**config.mk**
```make
export PLATFORM = ihp-sg13g2
export DESIGN_NAME = ring_phase_monitor
export DESIGN_NICKNAME = d
export VERILOG_FILES = /design/src/rtl/ring_phase_monitor.sv
export SDC_FILE = /design/constraint.sdc
export NUM_CORES = 1
export LEC_CHECK = 0
export BUFFER_PORTS_ARGS = -buffer_cell sg13g2_buf_2
export CORE_MARGIN = 20
export CORE_UTILIZATION = 56
export DETAILED_ROUTE_END_ITERATION = 10
export PLACE_DENSITY = 0.8
export SLEW_MARGIN = 15
export SYNTH_ARGS = -nofsm -noshare
export SYNTH_HDL_FRONTEND = slang
export SYNTH_SLANG_ARGS = --single-unit
```
**constraint.sdc**
```tcl
create_clock -name clk -period 1.9 [get_ports clk]
set_clock_uncertainty 0.1 [all_clocks]
set_input_delay 0.38 -clock clk [delete_from_list [all_inputs] [get_ports clk]]
set_output_delay 0.38 -clock clk [all_outputs]
set_load 0.02 [all_outputs]
```
**src/rtl/ring_phase_monitor.sv**
```systemverilog
// Watches a one-hot rotate-right ring counter: reports phase, counts rotations, flags illegal codes/steps.
// Optional RING_AUTO_RESYNC_EN: leave FAULT on its own once the ring shows a one-hot code again.
module ring_phase_monitor #(
    parameter int W   = 4,
    parameter int RCW = 8,
    parameter int ECW = 8
) (
    input  logic                 clk,
    input  logic                 rst,
    input  logic                 preset,
    input  logic [W-1:0]         ring_in,
    output logic [$clog2(W)-1:0] phase_idx,
    output logic                 phase_vld,
    output logic                 wrap,
    output logic [RCW-1:0]       rot_count,
    output logic                 err,
    output logic [ECW-1:0]       err_count,
    output logic [1:0]           state
);
    // state | meaning
    // IDLE  | ring quiet (all zero), nothing tracked yet
    // SYNC  | one legal one-hot seen, waiting for the first legal step
    // TRACK | locked: every sample must be the rotate-right of the last
    // FAULT | illegal code or step seen; phase_idx frozen
    localparam int PW = $clog2(W);

    typedef enum logic [1:0] {
        IDLE  = 2'b00,
        SYNC  = 2'b01,
        TRACK = 2'b10,
        FAULT = 2'b11
    } state_t;

    state_t         st;
    logic [W-1:0]   prev;
    logic [W-1:0]   exp_prev;
    logic           oh;
    logic           fault_hit;
    logic           wrap_hit;
    logic [PW-1:0]  cur_idx;

    function automatic logic is_onehot(input logic [W-1:0] x);
        int n;
        n = 0;
        for (int i = 0; i < W; i++) n = n + int'(x[i]);
        return n == 1;
    endfunction

    function automatic logic [PW-1:0] idx_of(input logic [W-1:0] x);
        logic [PW-1:0] r;
        r = '0;
        for (int i = 0; i < W; i++) if (x[i]) r = PW'(i);
        return r;
    endfunction

    always_comb begin
        exp_prev  = {prev[0], prev[W-1:1]};
        oh        = is_onehot(ring_in);
        cur_idx   = idx_of(ring_in);
        fault_hit = 1'b0;
        wrap_hit  = 1'b0;
        case (st)
            IDLE:  fault_hit = (ring_in != '0) && !oh;
            // prev is one-hot here, so matching exp_prev implies a one-hot sample
            SYNC:  fault_hit = (ring_in != exp_prev) && !(preset && ring_in == prev);
            TRACK: begin
                if (preset) begin
                    fault_hit = (ring_in != W'(1));
                end else begin
                    fault_hit = (ring_in != exp_prev);
                    wrap_hit  = !fault_hit && prev[0];
                end
            end
            FAULT: ;
        endcase
    end

    always_ff @(posedge clk) begin
        if (rst) begin
            st        <= IDLE;
            prev      <= '0;
            phase_idx <= '0;
            phase_vld <= 1'b0;
            wrap      <= 1'b0;
            rot_count <= '0;
            err       <= 1'b0;
            err_count <= '0;
        end else begin
            wrap <= wrap_hit;
            err  <= fault_hit;
            if (wrap_hit && !(&rot_count)) rot_count <= rot_count + RCW'(1);
            if (fault_hit && !(&err_count)) err_count <= err_count + ECW'(1);

            if (fault_hit) begin
                st        <= FAULT;
                phase_vld <= 1'b0;
            end else begin
                case (st)
                    IDLE: begin
                        if (oh) begin
                            st        <= SYNC;
                            prev      <= ring_in;
                            phase_idx <= cur_idx;
                        end
                    end
                    SYNC: begin
                        if (ring_in == exp_prev) begin
                            st        <= TRACK;
                            prev      <= ring_in;
                            phase_idx <= cur_idx;
                            phase_vld <= 1'b1;
                        end
                    end
                    TRACK: begin
                        // covers both a legal step and a preset reload onto bit0
                        prev      <= ring_in;
                        phase_idx <= cur_idx;
                    end
                    FAULT: begin
                        if (preset && oh) begin
                            st        <= SYNC;
                            prev      <= ring_in;
                            phase_idx <= cur_idx;
                        end else if (preset) begin
                            st   <= IDLE;
                            prev <= '0;
                        end
`ifdef RING_AUTO_RESYNC_EN
                        else if (oh) begin
                            st        <= SYNC;
                            prev      <= ring_in;
                            phase_idx <= cur_idx;
                        end
`endif
                    end
                endcase
            end
        end
    end

    assign state = st;

endmodule
```
==> results.sh, run 1 <==
export IMPL_dr_first_iter_drc_count=97
export IMPL_fmax_mhz=648
export IMPL_synth_top_area_share_pct=42.7
export IMPL_antenna_found_initial=0
export IMPL_syn_area_per_cell_sq_um=16.1
export IMPL_ys_types=33
export IMPL_min_delay_path_class="reg2reg"
export IMPL_core_sq_mm=0.00503
export IMPL_yosysTopAreaCell="dfrbpq_1"
export IMPL_dieArea_sq_mm=0.0131
export IMPL_cp_slowest_stage_delay_ns=0.20
export IMPL_grt_pass1_wl_mm=8.86
export IMPL_antenna_left=0
export IMPL_firstDrtPassIters=4
export IMPL_p_leak_nw=109
export IMPL_tritoncts="done"
export IMPL_startpoint_type="input port"
export IMPL_grt_remaining_overflow=0
export IMPL_slew_headroom_pct=90.1
export IMPL_routabilityCongestion=0.483
export IMPL_n_tap_cell=0
export IMPL_synth_ff_type="dfrbpq_1"
export IMPL_routed_wl_mm=5.22
export IMPL_crit_arrival_ns=1.50
export IMPL_cts_setup_buffers=0
export IMPL_io_buffers=29
export IMPL_final_layout_size_suffix_gt1_share_pct=15.2
export IMPL_routedWlPerCell_microns=20.3
export IMPL_tightest_slew_ns=0.248
export IMPL_synth_area_sq_mm=0.00310
export IMPL_h_tree_depth=2
export IMPL_maxCapViolCount=0
export IMPL_period_needed_ns=1.54
export IMPL_clockBufferDepth=2
export IMPL_r2r_slack_ns=0.40
export IMPL_synthTopCellsByCount="27 x dfrbpq_1, 21 x nor2_1, 14 x a21oi_1, 14 x xnor2_1, 13 x and2_1"
export IMPL_root_buffer="buf_4"
export IMPL_via_count=1408
export IMPL_synth_seq_cells=27
export IMPL_clkTransAtPathRegs_ns=0.05
export IMPL_outcome="completed"
export IMPL_dp_slack_ns=0.151
export IMPL_cts_resized=0
export IMPL_final_setup_tns_ns=0
export IMPL_n_fill_cell=246
export IMPL_die_x_microns=114
export IMPL_power_total_mw=1.52
export IMPL_drc=0
export IMPL_yosysMostFrequentCell="dfrbpq_1"
export IMPL_areaGrowthSynthToFinish_pct=14.9
export IMPL_slew_violations=0
export IMPL_fin_crit_sh_pct=81.2
export IMPL_dp_hpwl_mm=4.24
export IMPL_end_kind="flop"
export IMPL_slowest_stage="a221oi_1"
export IMPL_grt_max_degree=9
export IMPL_die_h_microns=114
export IMPL_synth_seq_area_share_pct=42.7
export IMPL_crit_type="in2reg"
export IMPL_cts_sinks=27
export IMPL_path_cells="buf_2 -> buf_1 -> nor3_2 -> nand2_1 -> a221oi_1 -> o21ai_1 -> buf_1 -> and2_1 -> a221oi_1"
export IMPL_irDropWorstVdd_v=0.00434
export IMPL_rows=18
export IMPL_rsz0062_at_grt="no"
export IMPL_yosys_top_cells_area="dfrbpq_1 43%, xnor2_1 6.6%, nor2_1 4.9%"
export IMPL_numCtsBuffers=5
export IMPL_antenna_cells=0
export IMPL_grt_pass1_vias=1466
export IMPL_setup_viol=0
export IMPL_yosys_warnings=1
export IMPL_cp_max_fo=8
export IMPL_hold_viol=0
export IMPL_start_util_pct=61.5
export IMPL_critPathBufInv=3
export IMPL_finalWorstSetupSlack_ns=0.358
export IMPL_hold_buffers=0
export IMPL_cp_top_family="compound AO/OA/AOI/OAI gates"
export IMPL_crit_required_ns=1.86
export IMPL_powerDensity_mw_per_mm2=426
export IMPL_insertion_delay_ns=0.20
export IMPL_ios=30
export IMPL_drv_fanout=0
export IMPL_avgViaCountPerCell=5.48
export IMPL_syn_inst=192
export IMPL_grt_usage_pct=6.06
export IMPL_final_nets=265
-- layout make-up --
cell class,count,area [sq um],share of cell area (%)
Multi-Input combinational cell,148,1570,44.0
Sequential cell,27,1320,37.2
Timing Repair Buffer,42,357,10.0
Tie cell,27,196,5.51
Clock buffer,5,72.6,2.04
Inverter,7,38.1,1.07
Clock inverter,1,5.44,0.153
-- path summary, 6_finish.rpt --
check	from	to	cells after the start
worst max register to register	state[1]	err_count[5]	8
worst max-delay path	ring_in[2]	err_count[5]	9
worst min-delay path	phase_idx[0]	phase_idx[0]	2
worst min register to register	phase_idx[0]	phase_idx[0]	2
-- worst register-to-register path: stages (launching register included) --
cell	delay, ns
dfrbpq_1	0.23
buf_1	0.16
inv_1	0.10
nor2_1	0.08
a221oi_1	0.11
o21ai_1	0.14
buf_1	0.18
nand3_1	0.11
a221oi_1	0.15
-- cell usage in the layout (no fill, tap or decap), types with 5 or more instances in the layout --
cell       n
buf_2     29
dfrbpq_1  27
tiehi     27
nor2_1    21
xnor2_1   14
a21oi_1   14
and2_1    13
buf_1     13
nor2b_1   12
inv_1      8
mux2_1     8
nand2b_1   7
nor3_1     7
nand3_1    7
and3_1     6
nand4_1    5
o21ai_1    5
buf_4      5
-- where the power goes --
| group | internal [mW] | total [mW] | switching [mW] |
|---|---|---|---|
| clock network | 0.0991 | 0.221 | 0.122 |
| registers | 0.860 | 0.902 | 0.0421 |
| logic | 0.182 | 0.393 | 0.211 |
| total | 1.14 | 1.52 | 0.375 |
-- through the flow --
stage | cells | util, % | cell area (sq um) | hold WS (ns)
2_1_floorplan | 218 | - | 3280 | 0.232
3_3_place_gp | 251 | 69.2 | 3480 | 0.179
3_5_place_dp | 251 | 69.2 | 3480 | 0.184
4_1_cts | 257 | 70.7 | 3560 | 0.198
5_1_grt | 257 | 70.7 | 3560 | 0.216
6_report | 257 | 70.7 | 3560 | 0.195
-- per-layer routing --
metal	vias to the layer above	GRT usage (%)	wire length, microns
Metal4	0	0	168
Metal5	-	0	0
Metal1	783	-	-
Metal2	590	17.1	3010
Metal3	35	8.23	2030
-- cells by family (layout without fill, tap and decap cells) --
| family | count (synthesis) | in the layout | share of synthesized area [%] |
|---|---|---|---|
| and+or+nand+nor | 96 | 96 | 29.1 |
| AOI/OAI and AO/OA | 29 | 29 | 9.79 |
| DFF | 27 | 27 | 42.7 |
| buffers and inverters | 16 | 55 | 6.45 |
| xor gates and xnor gates | 15 | 15 | 7.03 |
| muxes | 8 | 8 | 4.69 |
| other | 1 | 27 | 0.234 |
-- registers in the layout (all words and copies together), names as in the netlist --
signal     count
err            1
state          2
rot_count      8
wrap           1
prev           4
phase_idx      2
err_count      8
phase_vld      1
(Power assumes the default switching activity.)
==> run 2, diff against run 1 <==
CORE_UTILIZATION = 51   (was 56)
PLACE_DENSITY = 0.77   (was 0.8)
clock period = 1.3 ns   (was 1.9 ns; I/O delays follow)
==> run 2 against run 1 <==
Critical path depth shrank 2. Highest routed layer unchanged. Routed wire length increased by 6.1%. Worst setup slack got worse by 0.38 ns. Clock power rose by 43%. Largest cell class unchanged. Final area is 11% higher. Combinational power up 90%. Worst hold slack better by 0.020 ns. Clock-buffer cell count stayed put. Largest power group unchanged. Via count rose by 6.6%. Die area grew 6.3%. Core utilization increased by 0.39 points. The flow now finishes with violations (negative setup slack). Total power rose by 57%.
==> results.sh, run 2 (synthesis gave the netlist of run 1 again) <==
export IMPL_hold_viol=0
export IMPL_avgViaCountPerCell=5.14
export IMPL_irDropWorstVdd_v=0.00978
export IMPL_h_tree_depth=2
export IMPL_crit_arrival_ns=1.31
export IMPL_clockBufferDepth=2
export IMPL_rsz0062_at_grt="yes"
export IMPL_slew_violations=0
export IMPL_final_setup_tns_ns=-0.132
export IMPL_end_kind="flop"
export IMPL_routedWlPerCell_microns=19.0
export IMPL_p_sw_share_pct=25.4
export IMPL_drv_fanout=0
export IMPL_pwr_share_comb_pct=31.5
export IMPL_slew_headroom_pct=91.4
export IMPL_crit_type="reg2reg"
export IMPL_routed_wl_mm=5.54
export IMPL_p_int_mw=1.78
export IMPL_p_switching_uw=604
export IMPL_firstDrtPassIters=4
export IMPL_tritoncts="done"
export IMPL_drc=0
export IMPL_clkPwrFrac_pct=13.3
export IMPL_antenna_cells=0
export IMPL_final_layout_size_suffix_gt1_share_pct=22.9
export IMPL_clkTransAtPathRegs_ns=0.05
export IMPL_antenna_left=0
export IMPL_layoutNonFillerInstCount=292
export IMPL_maxCapViolCount=0
export IMPL_outcome="finished, violations left"
export IMPL_areaGrowthSynthToFinish_pct=27.5
export IMPL_p_leak_nw=115
export IMPL_holdPathStages=2
export IMPL_dp_hpwl_mm=4.28
export IMPL_die_x_microns=118
export IMPL_grt_pass1_wl_mm=8.65
export IMPL_r2r_slack_ns=-0.02
export IMPL_seqPwrFrac_pct=55.3
export IMPL_grt_max_degree=9
export IMPL_root_buffer="buf_4"
export IMPL_start_util_pct=55.8
export IMPL_via_count=1501
export IMPL_rows=19
export IMPL_n_tap_cell=0
export IMPL_finalWorstSetupSlack_ns=-0.0247
export IMPL_layout_commonest_cell="buf_1"
export IMPL_period_needed_ns=1.32
export IMPL_powerDensity_mw_per_mm2=603
export IMPL_reg2reg_depth=7
export IMPL_cts_sinks=27
export IMPL_reg_largest_list="err_count: 8 flops, rot_count: 8 flops, prev: 4 flops"
export IMPL_cp_max_fo=8
export IMPL_min_delay_path_class="reg2reg"
export IMPL_antenna_found_initial=0
export IMPL_place_inst=282
export IMPL_grt_usage_pct=5.40
export IMPL_grt_pass1_vias=1585
export IMPL_die_h_microns=118
export IMPL_fin_crit_sh_pct=102
export IMPL_dieArea_sq_mm=0.0139
export IMPL_violations="negative setup slack"
export IMPL_numCtsBuffers=5
export IMPL_fmax_mhz=755
export IMPL_io_buffers=29
export IMPL_startpoint_type="flop"
export IMPL_final_cell_mix="41 x buf_1, 35 x buf_2, 27 x tiehi, 22 x dfrbpq_1, 19 x nor2_1"
export IMPL_tightest_slew_ns=0.214
export IMPL_crit_required_ns=1.28
export IMPL_ios=30
export IMPL_insertion_delay_ns=0.19
export IMPL_n_fill_cell=290
export IMPL_final_nets=300
export IMPL_grt_remaining_overflow=0
export IMPL_core_sq_mm=0.00555
export IMPL_routabilityCongestion=0.495
export IMPL_dr_first_iter_drc_count=52
export IMPL_setup_viol=9
==> run 2: what timing repair did <==
item | CTS | global route
setup buffers | 3 | 2
hold buffers | 0 | 0
pin swaps | 10 | 16
resized for setup | 6 | 17
setup endpoints to repair | 18 | 23
==> run 2: cell type report <==
class	count	area [sq um]	share of cell area, %
Clock buffer	5	72.6	1.84
Multi-Input combinational cell	148	1670	42.2
Sequential cell	27	1330	33.7
Inverter	7	38.1	0.965
Clock inverter	1	5.44	0.138
Timing Repair Buffer	77	639	16.2
Tie cell	27	196	4.96
==> run 2: power groups by stage <==
stage / registers (mW) / logic, mW / clock network (mW)
final: 1.32 / 0.748 / 0.315
after global routing: 1.32 / 0.818 / 0.352
after CTS: 1.32 / 0.693 / 0.329
after detailed placement: 1.33 / 0.668 / 0
after global placement: 1.33 / 0.662 / 0
after floorplan: 1.36 / 0.428 / 0
==> run 2: worst paths after layout <==
check / startpoint / end
setup reg to reg: prev[3] / err_count[2]
hold / removal: phase_idx[0] / phase_idx[0]
hold reg to reg: phase_idx[0] / phase_idx[0]
setup / recovery: prev[3] / err_count[2]
==> run 2: worst max-delay path, cell delays in order, from the launching register on <==
cell	delay, ns
dfrbpq_2	0.21
xnor2_1	0.09
nand3_1	0.11
a221oi_1	0.19
o21ai_1	0.18
buf_8	0.12
nand4_1	0.05
mux2_1	0.17
==> run 2: layer usage <==
| layer | vias up | wire (microns) | track usage (%) |
|---|---|---|---|
| Metal5 | - | 0 | 0 |
| Metal4 | 0 | 79 | 0 |
| Metal3 | 17 | 2430 | 8.99 |
| Metal2 | 634 | 3030 | 13.1 |
| Metal1 | 850 | - | - |
==> run 2: per-stage QoR <==
step / util [%] / worst slack, ns / cell area (sq um) / total power [mW] / hold WS [ns]
floorplan: - / -0.0539 / 3330 / 1.79 / 0.232
global placement: 67.1 / -0.176 / 3730 / 1.99 / 0.193
detailed placement: 67.1 / -0.219 / 3730 / 2.00 / 0.200
CTS: 69.2 / -0.0289 / 3840 / 2.34 / 0.195
global route: 71.1 / -0.103 / 3950 / 2.49 / 0.213
finish: 71.1 / -0.0247 / 3950 / 2.38 / 0.215
==> run 3, diff against run 2 <==
CORE_UTILIZATION = 53   (was 51)
CTS_BUF_LIST = sg13g2_buf_4   (was unset)
PLACE_DENSITY = 0.79   (was 0.77)
==> run 3 against run 2 <==
The run now ends clean. Final area is essentially flat. Maximum frequency is 2.4% higher. Via count grew 5.7%. Routed wire length increased by 1.7%. Register-to-register slack gained 0.03 ns. Combinational power is 7.6% lower. Core utilization up 1.4 points. Total power is 2.0% lower. First-iteration DRC count up 88%. Non-clock buffer count up 2. Clock-buffer cell count stayed put. Critical path type unchanged.
==> results.sh, run 3 (synthesis gave the netlist of run 1 again) <==
export IMPL_slowest_stage="dfrbpq_2"
export IMPL_root_buffer="buf_4"
export IMPL_n_fill_cell=270
export IMPL_grt_usage_pct=5.81
export IMPL_n_tap_cell=0
export IMPL_holdPathStages=2
export IMPL_h_tree_depth=2
export IMPL_irDropWorstVdd_v=0.00734
export IMPL_die_x_microns=116
export IMPL_via_count=1587
export IMPL_dr_first_iter_drc_count=98
export IMPL_reg2reg_depth=7
export IMPL_power_total_mw=2.33
export IMPL_postLayoutCoreUtil_pct=72.5
export IMPL_cts_sinks=27
export IMPL_start_util_pct=56.8
export IMPL_r2r_end="prev[1]"
export IMPL_powerDensity_mw_per_mm2=590
export IMPL_finalWorstSetupSlack_ns=0.00691
export IMPL_tritoncts="done"
export IMPL_ios=30
export IMPL_maxCapViolCount=0
export IMPL_hold_viol=0
export IMPL_tightest_slew_ns=0.187
export IMPL_grt_pass1_vias=1583
export IMPL_layout_commonest_cell="buf_1"
export IMPL_fmax_mhz=773
export IMPL_routedWlPerCell_microns=19.0
export IMPL_antenna_found_initial=0
export IMPL_final_setup_tns_ns=0
export IMPL_antenna_cells=0
export IMPL_rows=19
export IMPL_slew_violations=0
export IMPL_dp_hpwl_mm=4.34
export IMPL_io_buffers=29
export IMPL_hold_buffers=0
export IMPL_wirelength_metal2_mm=2.96
export IMPL_final_nets=302
export IMPL_final_cell_mix="41 x buf_1, 37 x buf_2, 27 x tiehi, 21 x dfrbpq_1, 20 x nor2_1"
export IMPL_crit_type="reg2reg"
export IMPL_antenna_left=0
export IMPL_numCtsBuffers=5
export IMPL_route_metal3_wl_mm=2.51
export IMPL_startpoint_type="flop"
export IMPL_grt_remaining_overflow=0
export IMPL_areaGrowthSynthToFinish_pct=27.6
export IMPL_slew_headroom_pct=92.6
export IMPL_min_delay_path_class="in2reg"
export IMPL_clockBufferDepth=2
export IMPL_firstDrtPassIters=4
export IMPL_drc=0
export IMPL_highest_layer="Metal5"
export IMPL_final_area_sq_mm=0.00395
export IMPL_reg_largest_list="err_count: 8 flops, rot_count: 8 flops, prev: 4 flops"
export IMPL_crit_top_cell="o21ai_1"
export IMPL_period_needed_ns=1.29
export IMPL_end_kind="flop"
export IMPL_final_layout_size_suffix_gt1_share_pct=22.6
export IMPL_whs_ns=0.147
export IMPL_setup_viol=0
export IMPL_cp_max_fo=4
export IMPL_worstReg2RegStart="prev[2]"
export IMPL_hold_path_end="err_count[0]"
export IMPL_dp_slack_ns=-0.175
export IMPL_r2r_slack_ns=0.007
export IMPL_cp_slowest_stage_delay_ns=0.21
export IMPL_die_h_microns=116
export IMPL_core_sq_mm=0.00545
export IMPL_dr_wl_metal4_microns=144
export IMPL_crit_required_ns=1.28
export IMPL_p_leak_nw=112
export IMPL_outcome="completed"
export IMPL_routed_wl_mm=5.63
export IMPL_rsz0062_at_grt="yes"
export IMPL_grt_pass1_wl_mm=9.09
export IMPL_layoutNonFillerInstCount=296
export IMPL_min_from="rst"
export IMPL_dieArea_sq_mm=0.0136
export IMPL_grt_max_degree=9
export IMPL_placed_area_sq_mm=0.00374
export IMPL_drv_fanout=0
export IMPL_insertion_delay_ns=0.20
export IMPL_place_inst=283
export IMPL_avgViaCountPerCell=5.36
export IMPL_routabilityCongestion=0.513
export IMPL_path_cells="xnor2_1 -> nand4_1 -> buf_2 -> o21ai_1 -> o21ai_1 -> a21o_2 -> mux2_1"
export IMPL_fin_crit_sh_pct=99.5
export IMPL_clkTransAtPathRegs_ns=0.05
export IMPL_crit_arrival_ns=1.28
-- run 3: cell types whose count changed in the layout (fill, tap and decap cells not counted), moves of 2 or more --
cell / before / now
a21oi_2: 6 / 4
buf_2: 35 / 37
a21oi_1: 10 / 12
inv_1: 8 / 10
nor3_1: 1 / 4
nor3_2: 7 / 4
-- run 3: critical path, delay by kind of cell (launching register included) --
family	cells	cell delay (ns)
AND/OR/NAND/NOR	1	0.15
buffers and inverters	1	0.12
multiplexers	1	0.15
XOR/XNOR	1	0.11
AO/OA/AOI/OAI	3	0.35
flip-flops	1	0.21
-- run 3: routing by layer --
layer   vias up  global-route usage, %
Metal1      856                      -
Metal2      696                   14.4
Metal3       31                   9.48
Metal4        4                      0
Metal5        -                      0
-- run 3: repair_timing --
| action | in CTS | in global routing |
|---|---|---|
| hold endpoints to repair | 0 | 0 |
| resized for setup | 4 | 18 |
| pin swaps | 2 | 11 |
| setup endpoints to repair | 14 | 24 |
| setup buffers | 2 | 4 |
-- run 3: how the worst max path moves through the flow --
stage / from / endpoint / slack [ns] / depth (start not counted)
final: prev[2] / prev[1] / 0.007 / 7
after global routing: prev[2] / prev[1] / -0.09 / 7
after CTS: prev[0] / prev[1] / 0.0004 / 7
after detailed placement: ring_in[2] / err_count[2] / -0.18 / 8
after global placement: ring_in[1] / err_count[2] / -0.18 / 8
after floorplan: ring_in[2] / err_count[5] / -0.05 / 8
-- run 3: cell type report --
cell class                 instances  area, sq um  area share [%]
clock inverter                     3         16.3           0.413
timing repair buffer              79          657            16.6
inverter                           7         38.1           0.965
clock buffer                       5         72.6            1.84
tie                               27          196            4.96
multi-input combinational        148         1640            41.4
sequential                        27         1330            33.8
-- run 3: report_power, final --
part           internal (mW)  switching (mW)
combinational          0.336           0.354
clock                  0.149           0.173
sequential              1.27          0.0532
total                   1.75           0.580
